This design was run with modified .lib files in place of the original ASAP7 PDK's. Gate delays, capacitances and power were changed (see the excerpt below), so these are not the results of the original ASAP7. The PDK's .lef, .gds and wire RC files are unchanged.

==> src/rtl/button_debounce.sv <==
// button_debounce: conditions a raw push-button pin into a clean pressed level
// plus single-cycle press, release and long-press event pulses in the clk_i domain.
//
// state       | meaning
// ------------+----------------------------------------------------------
// ST_RELEASED | debounced level low, waiting for a debounced rise
// ST_PRESSED  | level high, hold counter running toward long-press
// ST_HELD     | level high, long-press already reported, waiting for fall
module button_debounce #(
  parameter int DebounceCycles  = 500000,
  parameter int LongPressCycles = 50000000,
  parameter bit ActiveLow       = 1'b1
) (
  input  logic clk_i,
  input  logic rst_ni,
  input  logic btn_i,
  output logic level_o,
  output logic press_o,
  output logic release_o,
  output logic long_press_o,
  output logic held_o
);

  localparam int DbW   = $clog2(DebounceCycles + 1);
  localparam int HoldW = $clog2(LongPressCycles + 1);

  localparam logic [DbW-1:0]   DbLast   = DbW'(DebounceCycles - 1);
  localparam logic [HoldW-1:0] HoldLast = HoldW'(LongPressCycles - 1);

  // Raw pin level meaning "not pressed"; the synchronizer idles here.
  localparam logic InactiveRaw = ActiveLow;

  typedef enum logic [1:0] {
    ST_RELEASED = 2'd0,
    ST_PRESSED  = 2'd1,
    ST_HELD     = 2'd2
  } state_t;

  state_t           r_state;
  logic             r_sync1;
  logic             r_sync2;
  logic [DbW-1:0]   r_db_cnt;
  logic [HoldW-1:0] r_hold_cnt;
  logic             r_level;
  logic             r_press;
  logic             r_release;
  logic             r_long;
  logic             r_held;

  logic w_p;
  logic w_toggle;
  logic w_rise;
  logic w_fall;

  // Two-flop synchronizer on the asynchronous button pin.
  always_ff @(posedge clk_i or negedge rst_ni) begin
    if (!rst_ni) begin
      r_sync1 <= InactiveRaw;
      r_sync2 <= InactiveRaw;
    end else begin
      r_sync1 <= btn_i;
      r_sync2 <= r_sync1;
    end
  end

  // Normalized pressed sample and debounced edge detection.
  assign w_p      = r_sync2 ^ ActiveLow;
  assign w_toggle = (w_p != r_level) && (r_db_cnt == DbLast);
  assign w_rise   = w_toggle && !r_level;
  assign w_fall   = w_toggle && r_level;

  // Count consecutive disagreeing samples; any agreeing sample restarts the run.
  always_ff @(posedge clk_i or negedge rst_ni) begin
    if (!rst_ni) begin
      r_db_cnt <= '0;
    end else if ((w_p == r_level) || w_toggle) begin
      r_db_cnt <= '0;
    end else begin
      r_db_cnt <= r_db_cnt + 1'b1;
    end
  end

  // Press/hold/release FSM with registered level, held flag and event pulses.
  always_ff @(posedge clk_i or negedge rst_ni) begin
    if (!rst_ni) begin
      r_state    <= ST_RELEASED;
      r_hold_cnt <= '0;
      r_level    <= 1'b0;
      r_press    <= 1'b0;
      r_release  <= 1'b0;
      r_long     <= 1'b0;
      r_held     <= 1'b0;
    end else begin
      r_press   <= 1'b0;
      r_release <= 1'b0;
      r_long    <= 1'b0;
      case (r_state)
        ST_RELEASED: begin
          if (w_rise) begin
            r_state    <= ST_PRESSED;
            r_level    <= 1'b1;
            r_press    <= 1'b1;
            r_hold_cnt <= '0;
          end
        end
        ST_PRESSED: begin
          // A debounced fall wins over a simultaneous hold expiry.
          if (w_fall) begin
            r_state   <= ST_RELEASED;
            r_level   <= 1'b0;
            r_release <= 1'b1;
          end else if (r_hold_cnt == HoldLast) begin
            r_state <= ST_HELD;
            r_held  <= 1'b1;
            r_long  <= 1'b1;
          end else begin
            r_hold_cnt <= r_hold_cnt + 1'b1;
          end
        end
        ST_HELD: begin
          if (w_fall) begin
            r_state   <= ST_RELEASED;
            r_level   <= 1'b0;
            r_held    <= 1'b0;
            r_release <= 1'b1;
          end
        end
        default: begin
          r_state <= ST_RELEASED;
          r_level <= 1'b0;
          r_held  <= 1'b0;
        end
      endcase
    end
  end

  assign level_o      = r_level;
  assign press_o      = r_press;
  assign release_o    = r_release;
  assign long_press_o = r_long;
  assign held_o       = r_held;

endmodule

==> config.mk <==
export PLATFORM = asap7
export DESIGN_NAME = button_debounce
export DESIGN_NICKNAME = d
export VERILOG_FILES = /design/src/rtl/button_debounce.sv
export SDC_FILE = /design/constraint.sdc
export NUM_CORES = 1
export LEC_CHECK = 0
export ABC_AREA = 1
export BC_NLDM_LIB_FILES = /design/modified/asap7sc7p5t_AO_RVT_FF_nldm_211120.lib /design/modified/asap7sc7p5t_INVBUF_RVT_FF_nldm_220122.lib /design/modified/asap7sc7p5t_OA_RVT_FF_nldm_211120.lib /design/modified/asap7sc7p5t_SIMPLE_RVT_FF_nldm_211120.lib /design/modified/asap7sc7p5t_SEQ_RVT_FF_nldm_220123.lib
export BUFFER_PORTS_ARGS = -buffer_cell BUFx2_ASAP7_75t_R
export CAP_MARGIN = 5
export CORE_MARGIN = 1.5
export CORE_UTILIZATION = 57
export CORNER = BC
export DETAILED_ROUTE_END_ITERATION = 10
export MAX_ROUTING_LAYER = M5
export PLACE_DENSITY_LB_ADDON = 0.3
export SYNTH_ARGS = -nofsm -noshare
export SYNTH_HDL_FRONTEND = slang
export SYNTH_SLANG_ARGS = --single-unit
==> constraint.sdc <==
# times in ps, capacitances in fF
create_clock -name clk_i -period 255 [get_ports clk_i]
set_clock_uncertainty 5 [all_clocks]
set_input_delay 38.25 -clock clk_i [delete_from_list [all_inputs] [get_ports clk_i]]
set_output_delay 38.25 -clock clk_i [all_outputs]
set_load 1 [all_outputs]
==> asap7_excerpts/config.mk <==
# From asap7/config.mk (excerpt)
# The design's config.mk overrides what is set with ?=.
export DONT_USE_CELLS          = *x1p*_ASAP7* *xp*_ASAP7*
export DONT_USE_CELLS          += SDF* ICG*
export IO_PLACER_H             ?= M4
export IO_PLACER_V             ?= M5
export MIN_ROUTING_LAYER       ?= M2
export MIN_CLK_ROUTING_LAYER   ?= M4
export MAX_ROUTING_LAYER       ?= M7
==> asap7_excerpts/tech.lef <==
# From asap7/lef/asap7_tech_1x_201209.lef (excerpt)
LAYER M2
  TYPE ROUTING ;
  DIRECTION HORIZONTAL ;
  WIDTH 0.018 ;
  PITCH 0.045 0.036 ;
END M2
LAYER M3
  TYPE ROUTING ;
  DIRECTION VERTICAL ;
  PITCH 0.036 ;
  WIDTH 0.018 ;
END M3
LAYER M4
  TYPE ROUTING ;
  DIRECTION HORIZONTAL ;
  PITCH 0.048 ;
  WIDTH 0.024 ;
END M4
LAYER M5
  TYPE ROUTING ;
  DIRECTION VERTICAL ;
  PITCH 0.048 ;
  WIDTH 0.024 ;
END M5
LAYER M6
  TYPE ROUTING ;
  DIRECTION HORIZONTAL ;
  PITCH 0.064 ;
  WIDTH 0.032 ;
END M6
LAYER M7
  TYPE ROUTING ;
  DIRECTION VERTICAL ;
  PITCH 0.064 ;
  WIDTH 0.032 ;
  TYPE ROUTING ;
  DIRECTION VERTICAL ;
END M7
# From asap7/lef/asap7sc7p5t_28_R_1x_220121a.lef (excerpt)
SITE asap7sc7p5t
  CLASS CORE ;
  SIZE 0.054 BY 0.270 ;
END asap7sc7p5t
==> asap7_excerpts/setRC.tcl <==
# From asap7/setRC.tcl (excerpt)
# Resistance in kohm and capacitance in fF, per um of wire. Final timing uses extracted values instead.
set_layer_rc -layer M2 -resistance 4.62311E-02 -capacitance 1.84542E-01
set_layer_rc -layer M3 -resistance 3.63251E-02 -capacitance 1.53955E-01
set_layer_rc -layer M4 -resistance 2.03083E-02 -capacitance 1.89434E-01
set_layer_rc -layer M5 -resistance 1.93005E-02 -capacitance 1.71593E-01
set_layer_rc -layer M6 -resistance 1.18619E-02 -capacitance 1.76146E-01
set_layer_rc -layer M7 -resistance 1.25311E-02 -capacitance 1.47030E-01
set_wire_rc -signal -resistance 3.23151E-02 -capacitance 1.73323E-01
set_wire_rc -clock -resistance 5.13971E-02 -capacitance 1.44549E-01
==> asap7_excerpts/modified/cells.lib <==
/* modified .lib: these are not the original PDK's values */
/* Excerpt of the modified library that the flow read. Cells: for some kinds of gate, the type with
   the most total area after synthesis of run 1. Some cells of the worst setup path after layout of
   run 1 are included. Some of that path's arcs have their delay table, with only the index points
   near the path's slews and loads. The other tables are samples, cut to their first index points.
   All files have the units and conditions of the first. Other cells, attributes and tables are
   omitted. */
/* /design/modified/asap7sc7p5t_AO_RVT_FF_nldm_211120.lib (modified) */
library (asap7sc7p5t_AO_RVT_FF_nldm_211120) {
  delay_model : table_lookup;
  capacitive_load_unit (1,ff);
  leakage_power_unit : "1pW";
  time_unit : "1ps";
  voltage_unit : "1V";
  input_threshold_pct_fall : 50;
  input_threshold_pct_rise : 50;
  nom_voltage : 0.77;
  output_threshold_pct_fall : 50;
  output_threshold_pct_rise : 50;
  slew_lower_threshold_pct_fall : 10;
  slew_lower_threshold_pct_rise : 10;
  slew_upper_threshold_pct_fall : 90;
  slew_upper_threshold_pct_rise : 90;
  lu_table_template (delay_template_7x7_x1) {
    variable_1 : input_net_transition;
    variable_2 : total_output_net_capacitance;
  }
  cell (AOI21x1_ASAP7_75t_R) {
    area : 0.11664;
    leakage_power () {
      value : 112.302;
    }
    pin (Y) {
      direction : output;
      function : "(!A1 * !B) + (!A2 * !B)";
      max_capacitance : 23.04;
      timing () {
        related_pin : "A1";
        timing_sense : negative_unate;
        timing_type : combinational;
        cell_rise (delay_template_7x7_x1) {
          index_1 ("5, 10");
          index_2 ("0.36, 0.72, 1.44");
          values ( \
            "7.6989, 9.03564, 11.5826", \
            "8.91177, 10.3978, 12.9889" \
          );
        }
      }
    }
    pin (A1) {
      direction : input;
      capacitance : 1.1778;
    }
    pin (A2) {
      direction : input;
      capacitance : 1.03528;
    }
    pin (B) {
      direction : input;
      capacitance : 1.17954;
    }
  }
}
/* /design/modified/asap7sc7p5t_INVBUF_RVT_FF_nldm_220122.lib (modified) */
library (asap7sc7p5t_INVBUF_RVT_FF_nldm_211120) {
  lu_table_template (delay_template_7x7_x1) {
    variable_1 : input_net_transition;
    variable_2 : total_output_net_capacitance;
  }
  cell (BUFx6f_ASAP7_75t_R) {
    area : 0.1458;
    leakage_power () {
      value : 250.493;
    }
    pin (Y) {
      direction : output;
      function : "A";
      max_capacitance : 184.32;
      timing () {
        related_pin : "A";
        timing_sense : positive_unate;
        timing_type : combinational;
        cell_fall (delay_template_7x7_x1) {
          index_1 ("10, 20");
          index_2 ("2.88, 5.76");
          values ( \
            "13.0978, 14.6844", \
            "16.1118, 17.723" \
          );
        }
      }
    }
    pin (A) {
      direction : input;
      capacitance : 1.38649;
    }
  }
  cell (INVx1_ASAP7_75t_R) {
    area : 0.04374;
    leakage_power () {
      value : 28.3761;
    }
    pin (Y) {
      direction : output;
      function : "!A";
      max_capacitance : 46.08;
      timing () {
        related_pin : "A";
        timing_sense : negative_unate;
        timing_type : combinational;
        cell_rise (delay_template_7x7_x1) {
          index_1 ("20, 40");
          index_2 ("0.72, 1.44, 2.88");
          values ( \
            "11.1185, 14.7899, 20.5751", \
            "14.8257, 19.6943, 27.4441" \
          );
        }
      }
    }
    pin (A) {
      direction : input;
      capacitance : 0.574321;
    }
  }
}
/* /design/modified/asap7sc7p5t_OA_RVT_FF_nldm_211120.lib (modified) */
library (asap7sc7p5t_OA_RVT_FF_nldm_211120) {
  lu_table_template (delay_template_7x7_x1) {
    variable_1 : input_net_transition;
    variable_2 : total_output_net_capacitance;
  }
  cell (OAI21x1_ASAP7_75t_R) {
    area : 0.11664;
    leakage_power () {
      value : 104.395;
    }
    pin (Y) {
      direction : output;
      function : "(!A1 * !A2) + (!B)";
      max_capacitance : 46.08;
      timing () {
        related_pin : "A1";
        timing_sense : negative_unate;
        timing_type : combinational;
        cell_rise (delay_template_7x7_x1) {
          index_1 ("5, 10, 20");
          index_2 ("0.72, 1.44");
          values ( \
            "7.09041, 8.87224", \
            "8.49045, 10.2443", \
            "10.827, 12.9963" \
          );
        }
      }
    }
    pin (A1) {
      direction : input;
      capacitance : 1.36313;
    }
    pin (A2) {
      direction : input;
      capacitance : 1.18681;
    }
    pin (B) {
      direction : input;
      capacitance : 1.51678;
    }
  }
}
/* /design/modified/asap7sc7p5t_SIMPLE_RVT_FF_nldm_211120.lib (modified) */
library (asap7sc7p5t_SIMPLE_RVT_FF_nldm_250407) {
  lu_table_template (delay_template_7x7) {
    variable_1 : input_net_transition;
    variable_2 : total_output_net_capacitance;
  }
  power_lut_template (power_template_7x7) {
    variable_1 : input_transition_time;
    variable_2 : total_output_net_capacitance;
  }
  cell (AND3x1_ASAP7_75t_R) {
    area : 0.08748;
    cell_leakage_power : 73.5098;
    leakage_power () {
      value : 73.5098;
    }
    pin (Y) {
      direction : output;
      function : "(A * B * C)";
      max_capacitance : 46.08;
      timing () {
        related_pin : "A";
        timing_sense : positive_unate;
        timing_type : combinational;
        cell_rise (delay_template_7x7) {
          index_1 ("5, 10");
          index_2 ("0.72, 1.44");
          values ( \
            "16.9965, 19.7588", \
            "18.3515, 21.0985" \
          );
        }
      }
    }
    pin (A) {
      direction : input;
      capacitance : 0.640256;
    }
    pin (B) {
      direction : input;
      capacitance : 0.600198;
    }
    pin (C) {
      direction : input;
      capacitance : 0.632509;
    }
  }
  cell (NAND2x1_ASAP7_75t_R) {
    area : 0.08748;
    cell_leakage_power : 102.962;
    leakage_power () {
      value : 102.962;
    }
    pin (Y) {
      direction : output;
      function : "(!A) + (!B)";
      max_capacitance : 46.08;
      timing () {
        related_pin : "B";
        timing_sense : negative_unate;
        timing_type : combinational;
        cell_rise (delay_template_7x7) {
          index_1 ("5, 10, 20, 40");
          index_2 ("0.72, 1.44");
          values ( \
            "7.66242, 10.2239", \
            "9.59876, 12.1972", \
            "12.3568, 15.7932", \
            "16.3955, 20.8977" \
          );
        }
      }
      internal_power () {
        related_pin : "B";
        rise_power (power_template_7x7) {
          index_1 ("5, 10");
          index_2 ("0.72, 1.44, 2.88");
          values ( \
            "0.186474, 0.203877, 0.219799", \
            "0.170076, 0.185174, 0.202735" \
          );
        }
      }
    }
    pin (A) {
      direction : input;
      capacitance : 0.873974;
    }
    pin (B) {
      direction : input;
      capacitance : 0.875246;
    }
  }
  cell (NOR2x1_ASAP7_75t_R) {
    area : 0.08748;
    cell_leakage_power : 57.3411;
    leakage_power () {
      value : 57.3411;
    }
    pin (Y) {
      direction : output;
      function : "(!A * !B)";
      max_capacitance : 46.08;
      timing () {
        related_pin : "B";
        timing_sense : negative_unate;
        timing_type : combinational;
        cell_fall (delay_template_7x7) {
          index_1 ("20, 40");
          index_2 ("0.72, 1.44, 2.88, 5.76");
          values ( \
            "8.81029, 11.4265, 15.6103, 22.5113", \
            "11.1162, 14.5169, 20.0074, 28.5541" \
          );
        }
      }
      internal_power () {
        related_pin : "B";
        rise_power (power_template_7x7) {
          index_1 ("5, 10");
          index_2 ("0.72, 1.44, 2.88");
          values ( \
            "0.54781, 0.56047, 0.570652", \
            "0.533735, 0.544234, 0.55807" \
          );
        }
      }
    }
    pin (A) {
      direction : input;
      capacitance : 0.904235;
    }
    pin (B) {
      direction : input;
      capacitance : 0.916478;
    }
  }
  cell (OR2x2_ASAP7_75t_R) {
    area : 0.08748;
    cell_leakage_power : 135.635;
    leakage_power () {
      value : 135.635;
    }
    pin (Y) {
      direction : output;
      function : "(A) + (B)";
      max_capacitance : 92.16;
      timing () {
        related_pin : "A";
        timing_sense : positive_unate;
        timing_type : combinational;
        cell_rise (delay_template_7x7) {
          index_1 ("5, 10, 20");
          index_2 ("1.44, 2.88, 5.76");
          values ( \
            "16.4263, 19.1348, 23.9098", \
            "18.2211, 20.9226, 25.7064", \
            "21.6038, 24.3053, 29.0764" \
          );
        }
      }
    }
    pin (A) {
      direction : input;
      capacitance : 0.556895;
    }
    pin (B) {
      direction : input;
      capacitance : 0.554881;
    }
  }
  cell (TIEHIx1_ASAP7_75t_R) {
    area : 0.04374;
    cell_leakage_power : 0.778361;
    leakage_power () {
      value : 0.778361;
    }
    pin (H) {
      direction : output;
      function : "1";
    }
  }
  cell (XOR2x2_ASAP7_75t_R) {
    area : 0.16038;
    cell_leakage_power : 178.224;
    leakage_power () {
      value : 178.224;
    }
    pin (Y) {
      direction : output;
      function : "(A * !B) + (!A * B)";
      max_capacitance : 92.16;
      timing () {
        related_pin : "A";
        timing_sense : non_unate;
        timing_type : combinational;
        cell_rise (delay_template_7x7) {
          index_1 ("5, 10");
          index_2 ("1.44, 2.88, 5.76");
          values ( \
            "22.7668, 25.3148, 29.6522", \
            "24.2129, 26.765, 31.1016" \
          );
        }
      }
    }
    pin (A) {
      direction : input;
      capacitance : 0.906202;
    }
    pin (B) {
      direction : input;
      capacitance : 0.984383;
    }
  }
}
/* /design/modified/asap7sc7p5t_SEQ_RVT_FF_nldm_220123.lib (modified) */
library (asap7sc7p5t_SEQ_RVT_FF_nldm_220123) {
  lu_table_template (delay_template_7x7) {
    variable_1 : input_net_transition;
    variable_2 : total_output_net_capacitance;
  }
  power_lut_template (passive_power_template_7x1) {
    variable_1 : input_transition_time;
  }
  cell (DFFASRHQNx1_ASAP7_75t_R) {
    area : 0.37908;
    leakage_power () {
      value : 175.417;
    }
    pin (QN) {
      direction : output;
      function : "IQN";
      max_capacitance : 46.08;
      timing () {
        related_pin : "CLK";
        timing_sense : non_unate;
        timing_type : rising_edge;
        cell_fall (delay_template_7x7) {
          index_1 ("20, 40");
          index_2 ("0.72, 1.44, 2.88");
          values ( \
            "65.7794, 72.086, 82.2696", \
            "72.4611, 78.7623, 88.9311" \
          );
        }
      }
    }
    pin (CLK) {
      direction : input;
      capacitance : 0.538373;
      internal_power () {
        when : "(!D * !RESETN * !SETN * !QN)";
        rise_power (passive_power_template_7x1) {
          index_1 ("5, 10, 20");
          values ( \
            "0.230805, 0.227465, 0.224231" \
          );
        }
      }
    }
    pin (D) {
      direction : input;
      capacitance : 0.667069;
    }
    pin (RESETN) {
      direction : input;
      capacitance : 0.859113;
    }
    pin (SETN) {
      direction : input;
      capacitance : 1.24597;
    }
    ff (IQN,IQNN) {
      clear : "!SETN";
      clocked_on : "CLK";
      next_state : "!D";
      preset : "!RESETN";
    }
  }
}
(results with the modified .lib)
# == Use of the excerpt's cells after synthesis of run 1 ==
# synth_cells_by_type
lib_cell,count,total_area_um2
DFFASRHQNx1,54,20.470
NOR2x1,65,5.686
NAND2x1,57,4.986
OAI21x1,39,4.549
INVx1,56,2.449
AND3x1,27,2.362
XOR2x2,12,1.925
AOI21x1,6,0.700
BUFx6f,3,0.437
OR2x2,2,0.175
TIEHIx1,1,0.044
types not in the excerpt (15),81,10.031
total,403,53.815

# == Cell delays on the worst setup path of the routed design of run 1 ==
# Loads are pin plus wire capacitance. Wire resistance can move a delay away from a plain table lookup.
# layout_path_start
kind,register to register
launch_clk_at_ps,42.5
# layout_path_arcs
lib_cell,pins,edge_in_out,wire_delay_in_ps,input_transition_ps,load_fF,arc_delay_ps,t_out_ps
DFFASRHQNx1,CLK->QN,rise->fall,0.0,34.7,1.55,77.7,120.2
INVx1,A->Y,fall->rise,0.1,31.7,1.64,18.6,138.9
NOR2x1,B->Y,rise->fall,0.1,22.8,1.51,12.0,151.0
NAND2x1,A->Y,fall->rise,0.1,17.6,2.17,19.6,170.7
NOR3x1,A->Y,rise->fall,0.2,24.8,2.63,16.8,187.7
NAND2x2,B->Y,fall->rise,0.2,22.8,5.16,21.1,208.9
NOR2x2,B->Y,rise->fall,0.2,27.2,4.40,15.0,224.1
BUFx6f,A->Y,fall->fall,0.2,18.4,4.72,16.5,240.9
NAND2x2,B->Y,fall->rise,0.3,7.9,4.97,14.8,256.1
NAND3x1,B->Y,rise->fall,0.6,33.4,1.00,12.8,269.4
NAND2x1,B->Y,fall->rise,0.1,17.5,0.86,12.3,281.8
# layout_capture
t_arrival_ps,281.8
required_ps,273.0
setup_slack_ps,-8.8

(results with the modified .lib)
==> impl_metrics.env, run 1 <==
export IMPL_pwr_share_seq_pct=42.2
export IMPL_die_area_um2=162
export IMPL_vias=3759
export IMPL_htree_levels=2
export IMPL_clk_latency_ps=45
export IMPL_p_leak_nw=45.2
export IMPL_clockBufferDepth=2
export IMPL_cts_made_buffers=5
export IMPL_portBuffers=7
export IMPL_grt_total_usage_pct=9.83
export IMPL_reg_largest_list="r_hold_cnt x26, r_db_cnt x19, r_state x2"
export IMPL_final_area_um2=68.6
export IMPL_slew_viol_final=0
export IMPL_netlist_instances=403
export IMPL_status="finished with violations"
export IMPL_rsz0062_at_grt="yes"
export IMPL_p_sw_mw=0.129
export IMPL_grt_pass1_vias=3603
export IMPL_max_freq_mhz=3790
export IMPL_critical_path_max_fanout=4
export IMPL_worstMarginPinSlew_ps=86.8
export IMPL_fillers=433
export IMPL_vdd_drop_max_v=0.00185
export IMPL_worstSetupEndpointType="flop"
export IMPL_async_reset_ff_share_pct=100
export IMPL_r2r_slack_ps=-9
export IMPL_crit_arrival_ps=282
export IMPL_placed_cell_area_um2=64.2
export IMPL_synth_area_um2=53.8
export IMPL_r2r_cells=10
export IMPL_drive_gt1_share_pct=33.0
export IMPL_crit_end="r_hold_cnt[1]"
export IMPL_switching_share_pct=44.1
export IMPL_p_comb_share_pct=10.9
export IMPL_clkPwrFrac_pct=46.9
export IMPL_post_route_period_util_pct=103
export IMPL_routabilityCongestion=0.583
export IMPL_ant_nets=0
export IMPL_critPathLaunchType="flop"
export IMPL_grt_overflow=0
export IMPL_diodes=0
export IMPL_die_width_um=12.7
export IMPL_nets=562
export IMPL_period_needed_ps=264
export IMPL_ys_seq_elements=54
export IMPL_top_register="r_hold_cnt"
export IMPL_startpoint="r_db_cnt[5]"
export IMPL_pre_cts_slack_ps=-4.94
export IMPL_largest_reg_flops=26
export IMPL_synth_top_flop_cell="DFFASRHQNx1"
export IMPL_rr_endpoint="r_hold_cnt[1]"
export IMPL_maxCapViolations=0
export IMPL_crit_type="reg -> reg"
export IMPL_vias_per_cell=5.97
export IMPL_cts_tree="built"
export IMPL_hold_viol=0
export IMPL_dr_pass1_iters=3
export IMPL_grt_pass1_wl_mm=1.65
export IMPL_min_path_type="in -> async"
export IMPL_syn_area_per_cell_um2=0.134
export IMPL_fp_dieH_um=12.7
export IMPL_timing_hold_ws_ps=2.00
export IMPL_grt_start_max_net_pins=35
export IMPL_cts_root_buf="BUFx2"
export IMPL_violations="negative setup slack"
export IMPL_layout_setup_ws_ps=-8.83
export IMPL_required_ps=273
export IMPL_wl_per_cell_um=1.56
export IMPL_start_util_pct=58.9
export IMPL_area_delta_synth_final_pct=27.5
export IMPL_drt_iter0_drc=53
export IMPL_setup_viol=32
export IMPL_ys_types=26
export IMPL_final_cells=630
export IMPL_clkSlewWorstSetupHoldPaths_ps=35
export IMPL_clock_sinks=54
export IMPL_yosysWarningCount=1
export IMPL_dp_hpwl_um=736
export IMPL_internal_power_mw=0.164
export IMPL_power_density_nw_per_um2=4280
export IMPL_num_rows=35
export IMPL_core_um2=91.3
export IMPL_max_slew_margin_pct=72.9
export IMPL_drc=0
export IMPL_place_inst=592
export IMPL_reg2reg_from="r_db_cnt[5]"
export IMPL_finalPower_mw=0.293
export IMPL_ioPinCount=8
export IMPL_routed_wl_um=985
export IMPL_ys_seq_area_share_pct=38.0
-- synthesized netlist by cell type, types with 3 or more instances --
master | n | area [um^2]
NAND2x2 | 4 | 0.583
NOR2x2 | 3 | 0.437
NAND3x1 | 13 | 2.08
AOI21x1 | 6 | 0.700
DFFASRHQNx1 | 54 | 20.5
AND2x2 | 14 | 1.22
INVx1 | 56 | 2.45
NOR2x1 | 65 | 5.69
XOR2x2 | 12 | 1.92
OA21x2 | 12 | 1.22
AND3x1 | 27 | 2.36
AO21x1 | 5 | 0.437
BUFx6f | 3 | 0.437
BUFx2 | 4 | 0.292
NAND2x1 | 57 | 4.99
NOR3x1 | 12 | 1.92
OAI21x1 | 39 | 4.55
XNOR2x2 | 3 | 0.481
BUFx3 | 4 | 0.350
-- logic make-up after synthesis --
family	Yosys count	share of synthesized area [%]
other cells	1	0.0813
xor+xnor	15	4.47
buf+inv	69	6.77
compound gates	62	12.8
simple gates	202	37.8
flops	54	38.0
-- worst max-delay path: stages, from the launching register on --
cell and delay, ps:
DFFASRHQNx1 78, INVx1 19, NOR2x1 12, NAND2x1 20, NOR3x1 17, NAND2x2 21
NOR2x2 15, BUFx6f 17, NAND2x2 15, NAND3x1 13, NAND2x1 12
-- power by group through the flow --
stage | clock network (mW) | logic [mW] | registers, mW
2_1_floorplan | 0 | 0.0151 | 0.128
3_3_place_gp | 0 | 0.0258 | 0.128
3_5_place_dp | 0 | 0.0259 | 0.128
4_1_cts | 0.138 | 0.0307 | 0.124
5_1_grt | 0.149 | 0.0339 | 0.124
6_report | 0.138 | 0.0319 | 0.124
-- routing by layer --
metal / vias up / wire length, um / GRT usage (%)
M7: - / 0 / -
M6: 0 / 0 / -
M5: 0 / 9 / 1.20
M4: 10 / 69 / 1.17
M3: 155 / 535 / 16.7
M2: 2079 / 370 / 17.3
M1: 1515 / - / -
-- layout make-up --
cell class	instances	area, um^2	share of cell area (%)
clock buffer	5	0.365	0.531
clock inverter	3	0.175	0.255
inverter	58	2.64	3.85
multi-input combinational	279	30.7	44.8
sequential	54	20.5	29.8
tap	70	2.04	2.97
tie	54	2.36	3.44
timing repair buffer	107	9.86	14.4
-- metrics by stage --
step | utilization [%] | setup TNS [ps]
final | 75.1 | -172
after global routing | 75.1 | -625
after CTS | 73.4 | -98.0
after detailed placement | 70.3 | -28.7
after global placement | 70.3 | -0.138
after floorplan | - | -414
-- placed cells by master, fill, tap and decap left out, types with 13 or more instances in the layout --
| cell type | netlist | layout |
|---|---|---|
| INVx1 | 56 | 54 |
| AND2x2 | 14 | 13 |
| BUFx2 | 4 | 19 |
| NAND2x2 | 4 | 13 |
| OAI21x1 | 39 | 39 |
| NAND2x1 | 57 | 48 |
| DFFASRHQNx1 | 54 | 54 |
| NOR2x1 | 65 | 63 |
| AND3x1 | 27 | 25 |
| BUFx3 | 4 | 81 |
| TIEHIx1 | 1 | 54 |
-- worst min-delay path by stage --
stage,start,end,slack (ps)
floorplan,rst_ni,r_sync1,-8
global placement,btn_i,r_sync1,29
detailed placement,btn_i,r_sync1,28
CTS,rst_ni,r_sync1,2
global route,rst_ni,r_sync1,2
finish,rst_ni,r_sync1,2
-- timing repair --
action                                  4_1_cts  5_1_grt
hold endpoints to repair                     21        0
gates cloned                                  2        0
hold buffers                                  7        0
resized for setup                            15       12
setup buffers                                12        9
endpoints found under the setup margin       35       47
pin swaps                                    13        6
Power figures use the tool's default switching activity.
==> run 2, diff against run 1 <==
--- a/config.mk
+++ b/config.mk
@@ -9,6 +9,7 @@
 export BC_NLDM_LIB_FILES = /design/modified/asap7sc7p5t_AO_RVT_FF_nldm_211120.lib /design/modified/asap7sc7p5t_INVBUF_RVT_FF_nldm_220122.lib /design/modified/asap7sc7p5t_OA_RVT_FF_nldm_211120.lib /design/modified/asap7sc7p5t_SIMPLE_RVT_FF_nldm_211120.lib /design/modified/asap7sc7p5t_SEQ_RVT_FF_nldm_220123.lib
 export BUFFER_PORTS_ARGS = -buffer_cell BUFx2_ASAP7_75t_R
 export CAP_MARGIN = 5
+export CORE_ASPECT_RATIO = 2
 export CORE_MARGIN = 1.5
 export CORE_UTILIZATION = 57
 export CORNER = BC
(results with the modified .lib)
==> run 2 against run 1 <==
Compared with the run above: the flow still finishes with violations (negative setup slack); sequential share of layout area down 0.16 points; flip-flop and latch count is the same; wire length grew 9.6%; sequential power barely moved; count of clock-buffer cells in the layout unchanged; combinational power barely moved; total power increased by 7.3%; first-iteration DRC count is 51% lower; largest power group unchanged.
==> impl_metrics.env, run 2 (same netlist as run 1, synthesis figures left out) <==
export IMPL_status="finished with violations"
export IMPL_violations="negative setup slack"
export IMPL_core_um2=92.6
export IMPL_worstMarginPinSlew_ps=94.8
export IMPL_drive_gt1_share_pct=32.1
export IMPL_period_needed_ps=263
export IMPL_grt_pass1_vias=3717
export IMPL_max_slew_margin_pct=70.4
export IMPL_top_register="r_hold_cnt"
export IMPL_finalPower_mw=0.315
export IMPL_p_leak_nw=44.4
export IMPL_ant_nets=0
export IMPL_vias_per_cell=5.74
export IMPL_grt_pass1_wl_mm=1.66
export IMPL_post_route_period_util_pct=103
export IMPL_clkSlewWorstSetupHoldPaths_ps=22
export IMPL_grt_start_max_net_pins=34
export IMPL_dr_pass1_iters=3
export IMPL_fin_tns_setup_ps=-167
export IMPL_num_rows=50
export IMPL_htree_levels=2
export IMPL_fillers=490
export IMPL_rsz0062_at_grt="yes"
export IMPL_clk_latency_ps=44
export IMPL_min_path_type="in -> reg"
export IMPL_cts_tree="built"
export IMPL_routed_wl_mm=1.08
export IMPL_timing_hold_ws_ps=11.4
export IMPL_max_freq_mhz=3800
export IMPL_portBuffers=7
export IMPL_vdd_drop_max_v=0.00226
export IMPL_hold_viol=0
export IMPL_drc=0
export IMPL_final_cells=663
export IMPL_start_util_pct=58.1
export IMPL_die_width_um=9.87
export IMPL_fp_dieH_um=16.7
export IMPL_grt_total_usage_pct=10.1
export IMPL_worstSetupEndpointType="flop"
export IMPL_pre_cts_slack_ps=-4.94
export IMPL_clock_sinks=54
export IMPL_clockBufferDepth=2
export IMPL_multiInputGateArea_um2=30.0
export IMPL_grt_overflow=0
export IMPL_diodes=0
export IMPL_ioPinCount=8
export IMPL_critPathLaunchType="flop"
export IMPL_setup_viol=29
export IMPL_nets=566
export IMPL_slew_viol_final=0
export IMPL_placed_cell_area_um2=65.3
export IMPL_routabilityCongestion=0.616
export IMPL_required_ps=276
export IMPL_power_density_nw_per_um2=4560
export IMPL_crit_arrival_ps=284
export IMPL_dp_hpwl_um=830
export IMPL_die_area_um2=165
export IMPL_final_util_pct=74.5
export IMPL_wl_per_cell_um=1.63
export IMPL_seqCellArea_um2=20.5
export IMPL_cts_made_buffers=5
export IMPL_largest_reg_flops=26
export IMPL_maxCapViolations=0
export IMPL_vias=3807
export IMPL_final_area_um2=69.0
export IMPL_crit_type="reg -> reg"
export IMPL_area_delta_synth_final_pct=28.2
export IMPL_final_cell_mix="BUFx3, NOR2x1, NAND2x1"
export IMPL_drt_iter0_drc=26
export IMPL_critical_path_max_fanout=6
export IMPL_cts_root_buf="BUFx4"
export IMPL_place_inst=625
export IMPL_layout_commonest_cell="BUFx3"
export IMPL_layout_setup_ws_ps=-8.20
export IMPL_reg_largest_list="r_hold_cnt x26, r_db_cnt x19, r_state x2"
## run 2: final timing paths
kind / from / to / slack [ps] / depth (start not counted)
worst max-delay path: r_db_cnt[5] / r_hold_cnt[7] / -8 / 10
worst min-delay path: btn_i / r_sync1 / 11 / 4
worst max register to register: r_db_cnt[5] / r_hold_cnt[7] / -8 / 10
worst min register to register: r_sync1 / r_sync2 / 46 / 1
max in group asynchronous: rst_ni / level_o / 189 / 5
min in group asynchronous: rst_ni / r_sync1 / 13 / 5
## run 2: where the power goes
part | switching (mW) | leakage, nW | internal [mW]
Clock | 0.106 | 0.450 | 0.0534
Sequential | 0.00108 | 4.99 | 0.122
Combinational | 0.0223 | 39.0 | 0.00982
Total | 0.129 | 44.4 | 0.186
## run 2: layout make-up
| cell class | instances | share of cell area, % |
|---|---|---|
| clock inverters | 2 | 0.211 |
| clock buffers | 5 | 0.739 |
| multi-input cells | 279 | 43.5 |
| tie cells | 54 | 3.42 |
| flip-flops and latches | 54 | 29.7 |
| inverters | 58 | 3.78 |
| repair buffers | 111 | 14.5 |
| well taps | 100 | 4.23 |
## run 2: routing by layer
layer	wire length, um	GRT usage, %	vias up
M7	0	-	-
M4	41	1.07	18
M5	18	1.81	0
M3	729	21.5	128
M6	0	-	0
M2	290	12.0	2139
M1	-	-	1522
## run 2: what timing repair did
| action | 4_1_cts | 5_1_grt |
|---|---|---|
| pin swaps | 6 | 4 |
| setup endpoints to repair | 31 | 44 |
| gates cloned | 0 | 3 |
| setup buffers | 9 | 11 |
| gates resized for setup | 2 | 12 |
| hold buffers | 8 | 0 |
| endpoints found under the hold margin | 22 | 0 |
## run 2: worst max-delay path, cell delays in order (launching register included)
cell and delay [ps]:
DFFASRHQNx1 72, INVx1 18, NOR2x1 13, NAND2x1 21, NOR3x1 18, NAND2x2 23, NOR2x2 17, NOR2x2 13
BUFx3 22, NAND3x1 13, OAI21x1 7
==> run 3, diff against run 2 <==
--- a/config.mk
+++ b/config.mk
@@ -16,6 +16,7 @@
 export DETAILED_ROUTE_END_ITERATION = 10
 export MAX_ROUTING_LAYER = M5
 export PLACE_DENSITY_LB_ADDON = 0.3
+export REMOVE_ABC_BUFFERS = 1
 export SYNTH_ARGS = -nofsm -noshare
 export SYNTH_HDL_FRONTEND = slang
 export SYNTH_SLANG_ARGS = --single-unit
(results with the modified .lib)
==> run 3 against run 2 <==
Compared with the run above: critical endpoint is now r_hold_cnt[24]; largest power group unchanged; first-iteration DRC count grew 54%; maximum frequency up 2.0%; clock power about the same; flip-flop and latch count unchanged; sequential share of layout area grew 0.55 points; hold slack worse by 4.2 ps; combinational power shrank 4%; sequential power about the same; the run still ends with negative setup slack unresolved.
==> impl_metrics.env, run 3 (same netlist as run 1, synthesis figures left out) <==
export IMPL_status="finished with violations"
export IMPL_violations="negative setup slack"
export IMPL_cts_tree="built"
export IMPL_portBuffers=7
export IMPL_rsz0062_at_grt="yes"
export IMPL_required_ps=274
export IMPL_pre_cts_slack_ps=-1.36
export IMPL_hold_viol=0
export IMPL_clock_sinks=54
export IMPL_num_rows=50
export IMPL_vdd_drop_max_v=0.00239
export IMPL_critPathLaunchType="flop"
export IMPL_vias_per_cell=5.62
export IMPL_drive_gt1_share_pct=29.9
export IMPL_maxCapViolations=0
export IMPL_htree_levels=2
export IMPL_crit_path_cell_trace="INVx1, NOR2x1, NAND2x2, NOR3x2, NAND2x2, BUFx6f, NOR3x2, NOR2x2, NOR2x2, BUFx6f, OAI21x1"
export IMPL_power_density_nw_per_um2=4610
export IMPL_clockBufferDepth=2
export IMPL_top_register="r_hold_cnt"
export IMPL_period_needed_ps=258
export IMPL_die_width_um=9.87
export IMPL_start_util_pct=58.1
export IMPL_cts_root_buf="BUFx4"
export IMPL_grt_total_usage_pct=10.3
export IMPL_drc=0
export IMPL_cp_top_family="simple AND/OR/NAND/NOR gates"
export IMPL_min_path_type="in -> async"
export IMPL_p_leak_nw=43.0
export IMPL_dp_hpwl_um=804
export IMPL_crit_arrival_ps=278
export IMPL_layout_setup_ws_ps=-3.11
export IMPL_worstMarginPinSlew_ps=119
export IMPL_wl_m4_um=38
export IMPL_grt_overflow=0
export IMPL_grt_start_max_net_pins=31
export IMPL_cts_made_buffers=5
export IMPL_wl_m2_um=280
export IMPL_final_cell_mix="BUFx3, NOR2x1, INVx1"
export IMPL_area_delta_synth_final_pct=25.9
export IMPL_largest_reg_flops=26
export IMPL_worstSetupEndpointType="flop"
export IMPL_diodes=0
export IMPL_ioPinCount=8
export IMPL_slew_viol_final=0
export IMPL_die_area_um2=165
export IMPL_fp_dieH_um=16.7
export IMPL_worst_path_max_delay_cell="DFFASRHQNx1"
export IMPL_dr_wl_m3_um=659
export IMPL_clkSlewWorstSetupHoldPaths_ps=22
export IMPL_setup_viol=19
export IMPL_max_freq_mhz=3870
export IMPL_final_util_pct=73.2
export IMPL_worst_path_buf_inv=3
export IMPL_routabilityCongestion=0.630
export IMPL_critPathMaxStageDelay_ps=73
export IMPL_post_route_period_util_pct=101
export IMPL_crit_type="reg -> reg"
export IMPL_layout_commonest_cell="BUFx3"
export IMPL_wl_per_cell_um=1.55
export IMPL_multiInputGateArea_um2=30.1
export IMPL_dr_pass1_iters=4
export IMPL_final_cells=649
export IMPL_routed_wl_mm=1.01
export IMPL_fillers=534
export IMPL_clk_latency_ps=44
export IMPL_place_inst=625
export IMPL_core_um2=92.6
export IMPL_reg_largest_list="r_hold_cnt x26, r_db_cnt x19, r_state x2"
export IMPL_drt_iter0_drc=40
export IMPL_ant_nets=0
export IMPL_seqCellArea_um2=20.5
export IMPL_grt_pass1_vias=3775
export IMPL_nets=551
export IMPL_grt_pass1_wl_mm=1.70
export IMPL_vias=3647
export IMPL_critical_path_max_fanout=11
export IMPL_max_slew_margin_pct=62.7
[run 3: cell types whose count changed in the layout (fill, tap and decap cells not counted), moves of 2 or more]
cell     delta
NOR2x1      +2
NOR2x2      -2
INVx3       -2
NAND2x1     -3
INVx1       +4
INVx2       -2
NAND2x2     +3
BUFx2       -2
BUFx3      -11
BUFx6f      -2
[run 3: final timing paths]
kind	to	slack, ps	from	depth (start not counted)
min reg2reg	r_sync2	46	r_sync1	1
min in group clk_i	r_sync1	12	btn_i	4
max in group asynchronous	r_sync1	161	rst_ni	3
max reg2reg	r_hold_cnt[24]	-3	r_db_cnt[11]	11
max	r_hold_cnt[24]	-3	r_db_cnt[11]	11
min	r_hold_cnt[6]	7	rst_ni	3
[run 3: stage by stage]
step / cell area [um^2] / setup TNS (ps) / hold slack, ps / power [mW]
2_1_floorplan: 55.1 / -1868 / -8.27 / 0.143
3_3_place_gp: 65.2 / 0 / 28.4 / 0.155
3_5_place_dp: 65.2 / -6.36 / 28.6 / 0.155
4_1_cts: 67.2 / -47.9 / 8.21 / 0.315
5_1_grt: 67.8 / -296 / 7.39 / 0.327
6_report: 67.8 / -27.9 / 7.23 / 0.313
[run 3: worst register-to-register path, delay by kind of cell (launching register included)]
| kind | cells | stage delay, ps |
|---|---|---|
| buffers and inverters | 3 | 53 |
| and+or+nand+nor | 7 | 92 |
| DFF | 1 | 73 |
| AOI/OAI and AO/OA | 1 | 15 |
[run 3: what timing repair did]
action                                  CTS  global route
endpoints found under the setup margin   29            36
endpoints found under the hold margin    31             0
setup buffers                             7             3
hold buffers                              6             0
gates resized for setup                   4             5
pin swaps                                 5             4
gates cloned                              0             0
[run 3: cell type report]
cell class | instances | area share [%]
clock inverters | 3 | 0.258
clock buffers | 5 | 0.753
tie cells | 54 | 3.49
repair buffers | 96 | 12.8
well taps | 100 | 4.30
multi-input cells | 279 | 44.4
inverters | 58 | 3.81
flip-flops and latches | 54 | 30.2
[run 3: metal layers]
metal	vias up	share of wire (%)	GRT usage, %
M1	1493	-	-
M2	2016	28	12.9
M3	110	65	21.1
M4	28	3.8	0.898
M5	0	3.1	2.30
M6	0	0	-
M7	-	0	-
[run 3: report_power, final]
part | switching, mW | internal (mW) | leakage [nW]
registers | 0.00116 | 0.122 | 4.99
clock network | 0.105 | 0.0534 | 0.450
logic | 0.0219 | 0.00902 | 37.6
